==> config.mk <==
export PLATFORM = ihp-sg13g2
export DESIGN_NAME = add_accumulator
export DESIGN_NICKNAME = d
export VERILOG_FILES = /design/src/rtl/add_accumulator.sv
export SDC_FILE = /design/constraint.sdc
export NUM_CORES = 1
export LEC_CHECK = 0
export BUFFER_PORTS_ARGS = -buffer_cell sg13g2_buf_4
export CORE_UTILIZATION = 30
export DETAILED_ROUTE_END_ITERATION = 12
export PLACE_DENSITY_LB_ADDON = 0.2
export SLEW_MARGIN = 20
export SYNTH_ARGS = -nofsm -noshare
export SYNTH_HDL_FRONTEND = slang
export SYNTH_SLANG_ARGS = --single-unit
==> constraint.sdc <==
create_clock -name clk -period 1.3 [get_ports clk]
set_input_delay 0.26 -clock clk [delete_from_list [all_inputs] [get_ports clk]]
set_output_delay 0.26 -clock clk [all_outputs]
set_load 0.005 [all_outputs]
==> src/rtl/add_accumulator.sv <==
// ---------------------------------------------------------------------------
// add_accumulator
//  Sums a stream of len words using an external combinational adder.
//  Returns {carry count, sum} through a valid/ready result handshake.
//
//  Ports
//   clk, rst_n        clock, synchronous active-low reset
//   start, len        begin an accumulation of len words (sampled in IDLE)
//   in_valid/in_ready input word handshake, in_data = word
//   add_a/add_b/cin   operands driven to the external adder
//   add_sum/add_cout  result returned by the external adder
//   res_valid/ready   result handshake
//   res_sum           low WIDTH bits of the total
//   res_carries       saturating count of adder carry-outs
//   res_ovf           sticky: a carry arrived while the counter was full
//   busy              high while accumulating or holding a result
// ---------------------------------------------------------------------------
module add_accumulator #(
    parameter int unsigned WIDTH = 32,
    parameter int unsigned CNT_W = 8,
    // len width; defaults to the carry counter width
    parameter int unsigned LEN_W = CNT_W
) (
    input  logic             clk,
    input  logic             rst_n,
    input  logic             start,
    input  logic [LEN_W-1:0] len,
    input  logic             in_valid,
    input  logic [WIDTH-1:0] in_data,
    output logic             in_ready,
    output logic [WIDTH-1:0] add_a,
    output logic [WIDTH-1:0] add_b,
    output logic             add_cin,
    input  logic [WIDTH-1:0] add_sum,
    input  logic             add_cout,
    output logic             res_valid,
    input  logic             res_ready,
    output logic [WIDTH-1:0] res_sum,
    output logic [CNT_W-1:0] res_carries,
    output logic             res_ovf,
    output logic             busy
);

    typedef enum logic [1:0] {
        S_IDLE = 2'd0,
        S_ACC  = 2'd1,
        S_DONE = 2'd2
    } state_e;

    localparam logic [CNT_W-1:0] CNT_MAX = '1;

    state_e           state_q, state_d;
    logic [WIDTH-1:0] acc_q,   acc_d;
    logic [CNT_W-1:0] cnt_q,   cnt_d;
    logic [LEN_W-1:0] rem_q,   rem_d;
    logic             ovf_q,   ovf_d;

    // State and datapath registers
    always_ff @(posedge clk) begin
        if (!rst_n) begin
            state_q <= S_IDLE;
            acc_q   <= '0;
            cnt_q   <= '0;
            rem_q   <= '0;
            ovf_q   <= 1'b0;
        end else begin
            state_q <= state_d;
            acc_q   <= acc_d;
            cnt_q   <= cnt_d;
            rem_q   <= rem_d;
            ovf_q   <= ovf_d;
        end
    end

    // Next-state and datapath update
    always_comb begin
        state_d = state_q;
        acc_d   = acc_q;
        cnt_d   = cnt_q;
        rem_d   = rem_q;
        ovf_d   = ovf_q;

        case (state_q)
            S_IDLE: begin
                if (start) begin
                    acc_d   = '0;
                    cnt_d   = '0;
                    ovf_d   = 1'b0;
                    rem_d   = len;
                    state_d = (len == '0) ? S_DONE : S_ACC;
                end
            end
            S_ACC: begin
                // in_ready is constant high here, so in_valid alone is the transfer
                if (in_valid) begin
                    acc_d = add_sum;
                    rem_d = rem_q - LEN_W'(1);
                    if (add_cout) begin
                        // counter saturates; overflow is remembered instead
                        if (cnt_q == CNT_MAX) begin
                            ovf_d = 1'b1;
                        end else begin
                            cnt_d = cnt_q + CNT_W'(1);
                        end
                    end
                    if (rem_q == LEN_W'(1)) begin
                        state_d = S_DONE;
                    end
                end
            end
            S_DONE: begin
                // start is deliberately not looked at until back in IDLE
                if (res_ready) begin
                    state_d = S_IDLE;
                end
            end
            default: begin
                state_d = S_IDLE;
            end
        endcase
    end

    // Outputs decoded directly from registers; adder operands pass in_data through
    always_comb begin
        in_ready    = (state_q == S_ACC);
        add_a       = acc_q;
        add_b       = (state_q == S_ACC) ? in_data : '0;
        add_cin     = 1'b0;
        res_valid   = (state_q == S_DONE);
        res_sum     = acc_q;
        res_carries = cnt_q;
        res_ovf     = ovf_q;
        busy        = (state_q != S_IDLE);
    end

endmodule

# Word-level counts from Yosys, hierarchy flattened
# Index checks and enable logic that the tools add are counted.
word_totals:
  wordCells: 49
  ramBits: 0
  input_bits: 78
  output_inout_bits: 109
  latchBits: 0
  n_memories: 0
  reg_bits: 51
  rom_bits: 0
classes:
  order_cmp: 0
  shift: 0
  muxes: 23
  div: 0
  reduce_logical: 8
  n_addsub: 2
  eq_ne: 11
  multipliers: 0
  n_bitwise: 0
ops:
  columns: ["cell", "count"]
  rows:
  - ["32-bit 2-to-1 mux", 3]
  - ["32-bit case mux with 2 select lines", 1]
  - ["8-bit 2-to-1 mux", 6]
  - ["8-bit case mux with 2 select lines", 2]
  - ["2-bit 2-to-1 mux", 5]
  - ["5-bit AND reduction", 2]
  - ["8-bit by 1-bit adder with 8-bit output, second input constant", 1]
  - ["8-bit by 1-bit == test with 1-bit output, second input constant", 1]
  - ["8-bit == test, second input constant", 1]
  - ["8-bit logical NOT", 1]
  - ["2-bit by 1-bit != test with 1-bit output, second input constant", 4]
  - ["8-bit by 1-bit subtractor with 8-bit output, second input constant", 1]
  - ["2-bit != test, second input constant", 3]
  - ["2-bit case mux with 3 select lines", 1]
  - ["1-bit 2-to-1 mux", 4]
  - ["4-bit AND reduction", 1]
  - ["2-bit nonzero test", 2]
  - ["3-bit AND reduction", 1]
  - ["2-bit by 1-bit == test with 1-bit output, second input constant", 1]
  - ["2-bit == test, second input constant", 1]
  - ["2-bit logical NOT", 1]
  - ["1-bit case mux with 2 select lines", 1]

# Longest topological paths before layout
# Gate-level depths: netlist of run 1.
logic_depth:
  depth_word: 5
  depth_mapped: 9
  depth_no_buf: 5

# Least setup slack after synthesis of run 1
# No wires, ideal clock.
synth_path:
  path_type: "register to output"
  startpoint: "reg state_q[1]"
  endpoint: "out add_b[22]"
  path_slack_ns: 0.182
  required_time_ns: 1.040
  arrival_ns: 0.858
  stages_incl_launch_ff: 9
  path_buffers: 5
  path_cell_list: "dfrbpq_1 buf_8 nand2b_1 buf_4 inv_1 buf_4 buf_8 buf_2 and2_1"
synth_via:
  elab_chain_cells: 2
synth_rtl:
  columns: ["item", "line_no", "source"]
  rows:
  - ["start: declaration", "52", "state_e state_q, state_d;"]
  - ["start signal: assignment", "67", "state_q <= state_d;"]
  - ["2-bit by 1-bit == test with 1-bit output", null, null]
  - ["net in_ready", "30", "output logic in_ready,"]
  - ["32-bit 2-to-1 mux", "127", "add_b = (state_q == S_ACC) ? in_data : '0;"]
  - ["end: declaration", "32", "output logic [WIDTH-1:0] add_b,"]
# The timed path passes the listed nets, and every way through them passes these cells.

# Final worst setup path of run 1
layout_path:
  startpoint: "reg state_q[0]"
  endpoint: "reg acc_q[14] (netlist: add_a[14])"
layout_via:
  elab_chain_cells: 3
  word_cells_on_any_way: 7
  cone_classes: "eq/ne: 3; mux: 1; reduce/logical: 3"
layout_rtl:
  columns: ["item", "line_no", "source"]
  rows:
  - ["2-bit by 1-bit == test with 1-bit output / 2-bit logical NOT (equally long branches)", "83", "case (state_q)"]
  - ["2-bit != test (no source line) / 2-bit nonzero test (equally long branches)", null, null]
  - ["3-bit AND reduction (no source line)", null, null]
  - ["end signal: assignment", "62", "acc_q <= '0;"]
  - ["end signal: assignment", "68", "acc_q <= acc_d;"]
  - ["end: declaration", "53", "logic [WIDTH-1:0] acc_q, acc_d;"]
# Several ways; a longest one is shown, not always the timed one.
# A chain may end at the register's enable or synchronous reset.

==> impl_metrics.env, run 1 <==
export IMPL_p_per_area_nw_per_um2=454.9
export IMPL_synthesis_area_um2=5079
export IMPL_max_cap_viol_count=0
export IMPL_syn_to_final_growth_pct=60.56
export IMPL_slew_violations=0
export IMPL_placementRows=34
export IMPL_drc=0
export IMPL_reg2reg_depth=8
export IMPL_nets=636
export IMPL_cp_cell_sequence="buf_1 -> nand2b_2 -> buf_1 -> a21o_1 -> buf_4 -> buf_1 -> a22oi_1 -> nor2_1"
export IMPL_cts_tree="done"
export IMPL_avgSynthCellArea_um2=15.58
export IMPL_yosys_cell_types_count=29
export IMPL_holdPathStages=2
export IMPL_required_ns=1.41
export IMPL_cp_top_family="buffers and inverters"
export IMPL_drv_fanout=0
export IMPL_relSlewSlack_pct=82.41
export IMPL_clock_latency_ns=0.23
export IMPL_num_io_pins=187
export IMPL_ys_seq_area_share_pct=49.21
export IMPL_grt_pass1_vias=3024
export IMPL_cts_buffers_inserted=9
export IMPL_p_leak_nw=596.9
export IMPL_hold_viol=0
export IMPL_place_hpwl_um=12070
export IMPL_wirelength_um=14240
export IMPL_synth_top_cell_area_share_pct=49.21
export IMPL_skew_ns=0.008461
export IMPL_setup_violations=0
export IMPL_die_w_um=165.1
export IMPL_cts_sinks=51
export IMPL_critPathBufInv=4
export IMPL_tapCellCount=0
export IMPL_postSynthCellCount=326
export IMPL_synth_flop_cell="dfrbpq_1"
export IMPL_yosysTopAreaCell="dfrbpq_1"
export IMPL_hold_class="in2reg"
export IMPL_vias=2825
export IMPL_ys_ff_latch=51
export IMPL_yosysWarnings=1
export IMPL_max_vdd_ir_drop_mv=11.49
export IMPL_initial_core_util_pct=30.49
export IMPL_core_area_um2=16660
export IMPL_die_h_um=165.1
export IMPL_n_antenna_cell=0
export IMPL_worstPathArrival_ns=1.35
export IMPL_metal4WireLength_um=57
export IMPL_path_clk_slew_ns=0.05
export IMPL_timing_fmax_mhz=803.1
export IMPL_viasPerCell=5.036
export IMPL_multiInputGateArea_um2=1990
export IMPL_power_total_w=0.003710
export IMPL_worst_path_max_delay_cell="dfrbpq_2"
export IMPL_cp_end_kind="register"
export IMPL_critPathLaunchType="register"
export IMPL_holdBufCountCts=0
export IMPL_cp_depth=8
export IMPL_final_layout_size_suffix_gt1_share_pct=37.61
export IMPL_clockBufferDepth=2
export IMPL_drt_metal2_wl_um=7214
export IMPL_dr_pass1_iters=4
export IMPL_holdWs_ns=0.2129
export IMPL_synth_area_leaders="dfrbpq_1 (49%), a22oi_1 (6.8%), and2_1 (6.4%), nor2_1 (5.9%), buf_1 (5.3%)"
export IMPL_die_area_um2=27260
export IMPL_post_route_period_util_pct=95.79
export IMPL_worst_pin_slew_ns=0.4410
export IMPL_grt_pass1_wl_um=21130
export IMPL_wire_per_inst_um=25.38
export IMPL_worstSetupPathType="reg2reg"
export IMPL_portBuffers=185
export IMPL_grt_max_degree=9
export IMPL_critPathMaxStageDelay_ns=0.21
export IMPL_htreeDepth=3
export IMPL_crit_path_frequent_cell="buf_1"
export IMPL_cts_root_buf="buf_4"
export IMPL_regArea_um2=2500
export IMPL_place_gp_congestion=0.6142
export IMPL_critPathMaxFanout=8
export IMPL_period_needed_ns=1.245
export IMPL_drt_initial_drc_count=61
export IMPL_ant_nets=0
export IMPL_grt_util_all_layers_pct=6.990
export IMPL_antenna_found_initial=0
export IMPL_status="complete, no violations"
export IMPL_wl_metal3_um=6963
export IMPL_gr_total_overflow=0
export IMPL_n_fill_cell=982
flip-flops by register name, indices dropped and copies added, names as in the netlist:
register	count
add_a	32
res_ovf	1
rem_q	8
res_carries	8
state_q	2
final cells by class:
class	instances	share of cell area, %
tie	52	4.628
inverter	12	0.8678
clock buffer	9	1.602
multi-input combinational	206	24.41
sequential	51	30.66
timing repair buffer	226	37.49
clock inverter	5	0.3338
kinds of logic (layout without fill, tap and decap cells):
| kind of cell | after synthesis | in the layout | synth area share [%] |
|---|---|---|---|
| simple gates | 131 | 131 | 23.19 |
| buf+inv | 67 | 252 | 11.44 |
| other cells | 2 | 52 | 0.2859 |
| flops | 51 | 51 | 49.21 |
| mux | 3 | 3 | 1.072 |
| compound gates | 72 | 72 | 14.81 |
what timing repair did:
item / 4_1_cts / 5_1_grt
resized for setup: 5 / 6
setup buffers: 0 / 2
pin swaps: 0 / 1
setup endpoints to repair: 31 / 31
routing by layer:
layer / share of wire (%) / global-route usage, %
Metal2: 51 / 16.68
Metal3: 49 / 11.76
Metal4: 0.40 / 0
Metal5: 0 / 0
worst paths after layout:
check             start    endpoint  slack [ns]
min               rst_n  state_q[1]        0.21
min reg2reg     res_ovf     res_ovf        0.31
max reg2reg  state_q[0]   add_a[14]        0.05
max          state_q[0]   add_a[14]        0.05
power breakdown:
part	internal (W)	switching, W
combinational	0.000453	0.000364
sequential	0.00223	0.0000502
clock	0.000267	0.000348
total	0.00295	0.000763
metrics by stage:
stage | instances | worst slack, ns | utilization (%) | TNS [ns] | cell area [um2]
3_5_place_dp | 545 | 0.09124 | 47.72 | 0 | 7949
6_report | 561 | 0.05479 | 48.95 | 0 | 8154
5_1_grt | 561 | -0.006776 | 48.95 | -0.01421 | 8154
3_3_place_gp | 545 | 0.1155 | 47.72 | 0 | 7949
2_1_floorplan | 376 | 0.1816 | - | 0 | 5441
4_1_cts | 559 | 0.004664 | 48.73 | 0 | 8116
synthesized netlist by cell type, types with 3 or more instances:
master	number
a21oi_1	15
nor3_1	5
nor2_1	41
o21ai_1	16
nand2_1	9
dfrbpq_1	51
nand3b_1	3
nor4_1	6
mux2_1	3
buf_8	5
buf_2	11
nand4_1	7
nand2b_1	4
and2_1	36
and4_1	5
inv_1	12
a221oi_1	5
a21o_1	4
buf_1	37
a22oi_1	32
nand3_1	7
cells in the final DEF (no fill, tap or decap), drive strengths merged, types with 2 or more instances in the layout:
cell and n:
tiehi 51, nor3 5, buf 235, nor2b 2
a221oi 5, and2 36, and3 2, mux2 3
nand3b 3, nand2 9, nand2b 5, nand3 7
and4 5, nor4 6, a21oi 15, o21ai 16
a21o 4, inv 17, nor2 41, dfrbpq 51
a22oi 32, nand4 7, or2 2
worst reg2reg max path: cells and delay by family, from the launching register on:
family	cells	stage delay, ns
AND/OR/NAND/NOR	2	0.16
AO/OA/AOI/OAI	2	0.25
buffers and inverters	4	0.51
flip-flops	1	0.21
(Power assumes the default switching activity.)
==> inputs of run 2 (changes only) <==
--- a/config.mk
+++ b/config.mk
@@ -6,9 +6,9 @@
 export NUM_CORES = 1
 export LEC_CHECK = 0
 export BUFFER_PORTS_ARGS = -buffer_cell sg13g2_buf_4
-export CORE_UTILIZATION = 30
+export CORE_UTILIZATION = 49
 export DETAILED_ROUTE_END_ITERATION = 12
-export PLACE_DENSITY_LB_ADDON = 0.2
+export PLACE_DENSITY = 0.87
 export SLEW_MARGIN = 20
 export SYNTH_ARGS = -nofsm -noshare
 export SYNTH_HDL_FRONTEND = slang
==> constraint.sdc (replaced) <==
create_clock -name clk -period 1.6 [get_ports clk]
set_input_delay 0.32 -clock clk [delete_from_list [all_inputs] [get_ports clk]]
set_output_delay 0.32 -clock clk [all_outputs]
set_load 0.005 [all_outputs]
==> impl_metrics.env, run 2 (same netlist as run 1, synthesis figures left out) <==
export IMPL_wire_per_inst_um=25.76
export IMPL_max_vdd_ir_drop_mv=7.371
export IMPL_drt_initial_drc_count=258
export IMPL_reg2reg_depth=7
export IMPL_final_common_cell="buf_4"
export IMPL_syn_to_final_growth_pct=57.77
export IMPL_rsz0062_at_grt="false"
export IMPL_ctsResizeCount=0
export IMPL_worst_pin_slew_ns=0.4201
export IMPL_grt_max_degree=9
export IMPL_holdPathStages=2
export IMPL_final_layout_size_suffix_gt1_share_pct=35.62
export IMPL_critPathMaxFanout=8
export IMPL_cts_sinks=51
export IMPL_die_h_um=136.8
export IMPL_portBuffers=185
export IMPL_holdBufCountCts=0
export IMPL_cp_end_kind="output port"
export IMPL_cts_tree="done"
export IMPL_instances_no_fill=553
export IMPL_required_ns=1.28
export IMPL_grt_pass1_vias=3006
export IMPL_status="complete, no violations"
export IMPL_post_route_period_util_pct=90.79
export IMPL_vias=2930
export IMPL_num_io_pins=187
export IMPL_place_hpwl_um=12290
export IMPL_cts_buffers_inserted=9
export IMPL_antenna_found_initial=0
export IMPL_reg2reg_to="rem_q[6]"
export IMPL_hold_class="in2reg"
export IMPL_r2r_start="state_q[0]"
export IMPL_viasPerCell=5.298
export IMPL_p_leak_nw=195.0
export IMPL_dpl_cell_count=539
export IMPL_gr_total_overflow=0
export IMPL_grt_util_all_layers_pct=10.37
export IMPL_die_w_um=136.8
export IMPL_hold_start="rst_n"
export IMPL_timing_fmax_mhz=688.4
export IMPL_placementRows=26
export IMPL_ant_nets=0
export IMPL_die_area_um2=18720
export IMPL_setup_violations=0
export IMPL_postCtsSetupBuffers=0
export IMPL_skew_ns=0.005055
export IMPL_cts_root_buf="buf_4"
export IMPL_period_needed_ns=1.453
export IMPL_hold_viol=0
export IMPL_holdPathEnd="state_q[1]"
export IMPL_relSlewSlack_pct=83.24
export IMPL_grt_pass1_wl_um=21900
export IMPL_place_gp_congestion=0.6513
export IMPL_worstSetupPathType="reg2out"
export IMPL_dr_pass1_iters=4
export IMPL_largest_reg_flops=32
export IMPL_drc=0
export IMPL_nets=628
export IMPL_n_antenna_cell=0
export IMPL_critPathLaunchType="register"
export IMPL_timing_reg2reg_setup_slack_ns=0.28
export IMPL_core_area_um2=9954
export IMPL_clockBufferDepth=2
export IMPL_slew_violations=0
export IMPL_tapCellCount=0
export IMPL_drv_fanout=0
export IMPL_final_cell_mix="buf_4 (194), dfrbpq_1 (51), tiehi (51)"
export IMPL_wirelength_um=14250
export IMPL_path_clk_slew_ns=0.05
export IMPL_clock_latency_ns=0.23
export IMPL_p_per_area_nw_per_um2=370.1
export IMPL_worstPathArrival_ns=1.13
export IMPL_htreeDepth=3
export IMPL_initial_core_util_pct=51.02
export IMPL_max_cap_viol_count=0
export IMPL_tns_ns=0
run 2: layout make-up:
cell class	instances	area, um2
multi-input combinational	206	1985
inverter	12	65.32
clock buffer	9	130.6
fill	410	1941
sequential	51	2498
clock inverter	5	27.22
tie	52	377.4
timing repair buffer	218	2928
run 2: through the flow:
stage	setup slack, ns	hold slack [ns]	area [um2]	util (%)	total power (W)
floorplan	0.4216	0.2699	5441	-	0.002175
global placement	0.2389	0.2760	7853	78.89	0.002469
detailed placement	0.1778	0.2851	7853	78.89	0.002492
CTS	0.1356	0.2546	8011	80.48	0.002972
global route	0.006872	0.2441	8012	80.50	0.003090
finish	0.1474	0.2587	8012	80.50	0.002965
run 2: worst max-delay path by stage:
stage                from  depth (start not counted)        endpoint
2_1_floorplan  state_q[1]                          8       add_b[22]
3_3_place_gp     in_valid                          6  res_carries[1]
3_5_place_dp     in_valid                          6  res_carries[1]
4_1_cts        state_q[0]                          5       add_b[27]
5_1_grt        state_q[0]                          5        add_b[6]
6_report       state_q[0]                          5        add_b[7]
run 2: where the power goes:
part | internal (W) | switching, W
registers | 0.00181 | 0.0000459
logic | 0.000334 | 0.000284
clock network | 0.000217 | 0.000275
total | 0.00236 | 0.000605
run 2: per-layer routing:
layer / share of wire, % / up-vias / track usage (%) / wire length [um]
Metal4: 3.1 / 0 / 0.3935 / 443
Metal2: 49 / 1321 / 25.60 / 6953
Metal3: 48 / 70 / 16.64 / 6849
Metal1: - / 1539 / - / -
Metal5: 0 / - / 0 / 0
run 2: critical path: stages, from the launching register on:
cell	delay [ns]
dfrbpq_1	0.24
nand2b_1	0.12
inv_1	0.14
buf_1	0.18
and2_1	0.12
buf_4	0.09
==> inputs of run 3 (changes only) <==
--- a/config.mk
+++ b/config.mk
@@ -5,7 +5,9 @@
 export SDC_FILE = /design/constraint.sdc
 export NUM_CORES = 1
 export LEC_CHECK = 0
+export ABC_AREA = 1
 export BUFFER_PORTS_ARGS = -buffer_cell sg13g2_buf_4
+export CORE_MARGIN = 35
 export CORE_UTILIZATION = 49
 export DETAILED_ROUTE_END_ITERATION = 12
 export PLACE_DENSITY = 0.87
==> impl_metrics.env, run 3 <==
export IMPL_status="complete, no violations"
export IMPL_slew_violations=0
export IMPL_p_per_area_nw_per_um2=555.2
export IMPL_wire_per_inst_um=30.46
export IMPL_critPathMaxFanout=8
export IMPL_critPathLaunchType="register"
export IMPL_ys_ff_latch=51
export IMPL_final_layout_size_suffix_gt1_share_pct=36.47
export IMPL_worst_pin_slew_ns=0.3268
export IMPL_r2r_start="state_q[0]"
export IMPL_die_w_um=170.7
export IMPL_yosys_cell_types_count=25
export IMPL_postSynthCellCount=348
export IMPL_holdPathStages=3
export IMPL_synth_compound_area_share_pct=13.88
export IMPL_wl_metal3_um=6760
export IMPL_seqPwrFrac_pct=49.8
export IMPL_metal4WireLength_um=222
export IMPL_cts_tree="done"
export IMPL_rsz0062_at_grt="false"
export IMPL_avgSynthCellArea_um2=14.29
export IMPL_synth_flop_cell="dfrbpq_1"
export IMPL_tns_ns=0
export IMPL_reg2reg_depth=9
export IMPL_place_area_um2=7847
export IMPL_grt_util_all_layers_pct=7.918
export IMPL_synthesis_area_um2=4973
export IMPL_power_total_w=0.004449
export IMPL_n_fill_cell=340
export IMPL_core_area_um2=9480
export IMPL_die_h_um=170.7
export IMPL_netSwitchingFraction_pct=29.30
export IMPL_synth_common_cells="dfrbpq_1 (51), nor2_1 (47), buf_1 (46)"
export IMPL_max_vdd_ir_drop_mv=4.915
export IMPL_clock_latency_ns=0.23
export IMPL_nets=648
export IMPL_cp_cell_sequence="inv_1 -> nand2_2 -> buf_2 -> inv_1 -> buf_2 -> buf_4"
export IMPL_drt_initial_drc_count=129
export IMPL_yosysWarnings=1
export IMPL_portBuffers=185
export IMPL_grt_max_degree=9
export IMPL_syn_to_final_growth_pct=61.15
export IMPL_cts_buffers_inserted=9
export IMPL_htreeDepth=3
export IMPL_dr_pass1_iters=4
export IMPL_internal_power_w=0.003145
export IMPL_crit_path_start="state_q[1]"
export IMPL_ant_nets=0
export IMPL_synth_simple_area_share_pct=24.81
export IMPL_max_cap_viol_count=0
export IMPL_relSlewSlack_pct=86.97
export IMPL_viasPerCell=5.103
export IMPL_place_hpwl_um=15550
export IMPL_drv_fanout=0
export IMPL_tapCellCount=0
export IMPL_synth_mux_area_share_pct=0
export IMPL_yosysMostFrequentCell="dfrbpq_1"
export IMPL_synthXorXnorAreaFrac_pct=0.2919
export IMPL_cts_root_buf="buf_4"
export IMPL_final_area_um2=8014
export IMPL_worst_path_max_delay_cell="dfrbpq_1"
export IMPL_dp_slack_ns=0.2125
export IMPL_grt_pass1_vias=3018
export IMPL_hold_viol=0
export IMPL_path_clk_slew_ns=0.05
export IMPL_p_clk_share_pct=10.9
export IMPL_p_leak_nw=172.9
export IMPL_die_area_um2=29150
export IMPL_final_common_cell="buf_4"
export IMPL_timing_fmax_mhz=681.8
export IMPL_hold_start="rst_n"
export IMPL_gr_total_overflow=0
export IMPL_post_route_period_util_pct=91.66
export IMPL_critPathMaxStageDelay_ns=0.22
export IMPL_multiInputGateArea_um2=1940
export IMPL_synth_comb_area_leader="simple AND/OR/NAND/NOR gates"
export IMPL_n_antenna_cell=0
export IMPL_initial_core_util_pct=52.46
export IMPL_worstPathArrival_ns=1.15
export IMPL_wirelength_um=17450
export IMPL_cts_sinks=51
export IMPL_num_io_pins=187
export IMPL_synth_top_cell_area_share_pct=50.25
export IMPL_place_gp_congestion=0.6003
export IMPL_ys_seq_area_share_pct=50.25
export IMPL_regArea_um2=2498
export IMPL_clockBufferDepth=2
export IMPL_setup_ws_ns=0.1334
export IMPL_worstSetupPathType="reg2out"
export IMPL_pwr_share_comb_pct=39.3
export IMPL_required_ns=1.28
export IMPL_setup_violations=0
export IMPL_final_cell_mix="buf_4 (194), dfrbpq_1 (51), tiehi (51)"
export IMPL_largest_reg_flops=32
export IMPL_skew_ns=0.005413
export IMPL_synth_area_leaders="dfrbpq_1 (50%), a22oi_1 (7.0%), nor2_1 (6.9%), nor2b_1 (6.8%), buf_1 (6.7%)"
export IMPL_drc=0
export IMPL_vias=2924
export IMPL_hold_class="in2reg"
export IMPL_p_switching_w=0.001304
export IMPL_period_needed_ns=1.467
export IMPL_yosysTopAreaCell="dfrbpq_1"
export IMPL_grt_pass1_wl_um=24290
export IMPL_placementRows=25
export IMPL_drt_metal2_wl_um=10460
export IMPL_antenna_found_initial=0
export IMPL_cp_end_kind="output port"
-- run 3: cell count changes after synthesis, sizes merged, moves of 6 or more --
cell | before | now
nand2 | 9 | 32
nor2 | 41 | 48
nand3 | 7 | 19
buf | 55 | 49
nor2b | 2 | 37
and2 | 36 | 1
inv | 12 | 28
-- run 3: timing repair --
action / CTS / global route
setup buffers: 0 / 0
hold buffers: 0 / 0
endpoints found under the setup margin: 0 / 17
gates resized for setup: 0 / 5
-- run 3: path summary, 6_finish.rpt --
check,endpoint,slack [ns]
worst max register to register,add_a[11],0.17
worst min-delay path,rem_q[3],0.28
worst max-delay path,in_ready,0.13
worst min register to register,res_ovf,0.30
-- run 3: power groups by stage --
stage | combinational (W) | sequential, W | clock [W]
after floorplan | 0.000830 | 0.00219 | 0
after global placement | 0.00168 | 0.00223 | 0
after detailed placement | 0.00173 | 0.00224 | 0
after CTS | 0.00174 | 0.00222 | 0.000498
after global routing | 0.00191 | 0.00223 | 0.000541
final | 0.00175 | 0.00222 | 0.000486
-- run 3: worst max-delay path: cells and delay by family (launching register included) --
family / cells / cell delay, ns
DFF: 1 / 0.22
buffers and inverters: 5 / 0.64
and+or+nand+nor: 1 / 0.07
-- run 3: cell families after synthesis --
| group | after synthesis |
|---|---|
| AO/OA/AOI/OAI | 68 |
| XOR/XNOR | 1 |
| buffers and inverters | 77 |
| flip-flops | 51 |
| other | 2 |
| AND/OR/NAND/NOR | 149 |
-- run 3: layout make-up --
cell class	count	area share, %
clock buffers	9	1.630
clock inverters	5	0.3396
inverters	28	1.992
multi-input cells	218	24.20
flip-flops and latches	51	31.18
tie cells	52	4.709
repair buffers	210	35.95
-- run 3: metal layers --
layer | GRT usage [%] | part of all wire (%) | vias up
Metal3 | 11.10 | 39 | 53
Metal5 | 0 | 0.069 | -
Metal1 | - | - | 1557
Metal2 | 21.73 | 60 | 1309
Metal4 | 0 | 1.3 | 5
-- run 3: metrics by stage --
step	hold slack, ns	utilization [%]	std cells
3_3_place_gp	0.2898	82.78	559
5_1_grt	0.2614	84.54	573
4_1_cts	0.2652	84.44	573
3_5_place_dp	0.2883	82.78	559
2_1_floorplan	0.2783	-	398
6_report	0.2773	84.54	573
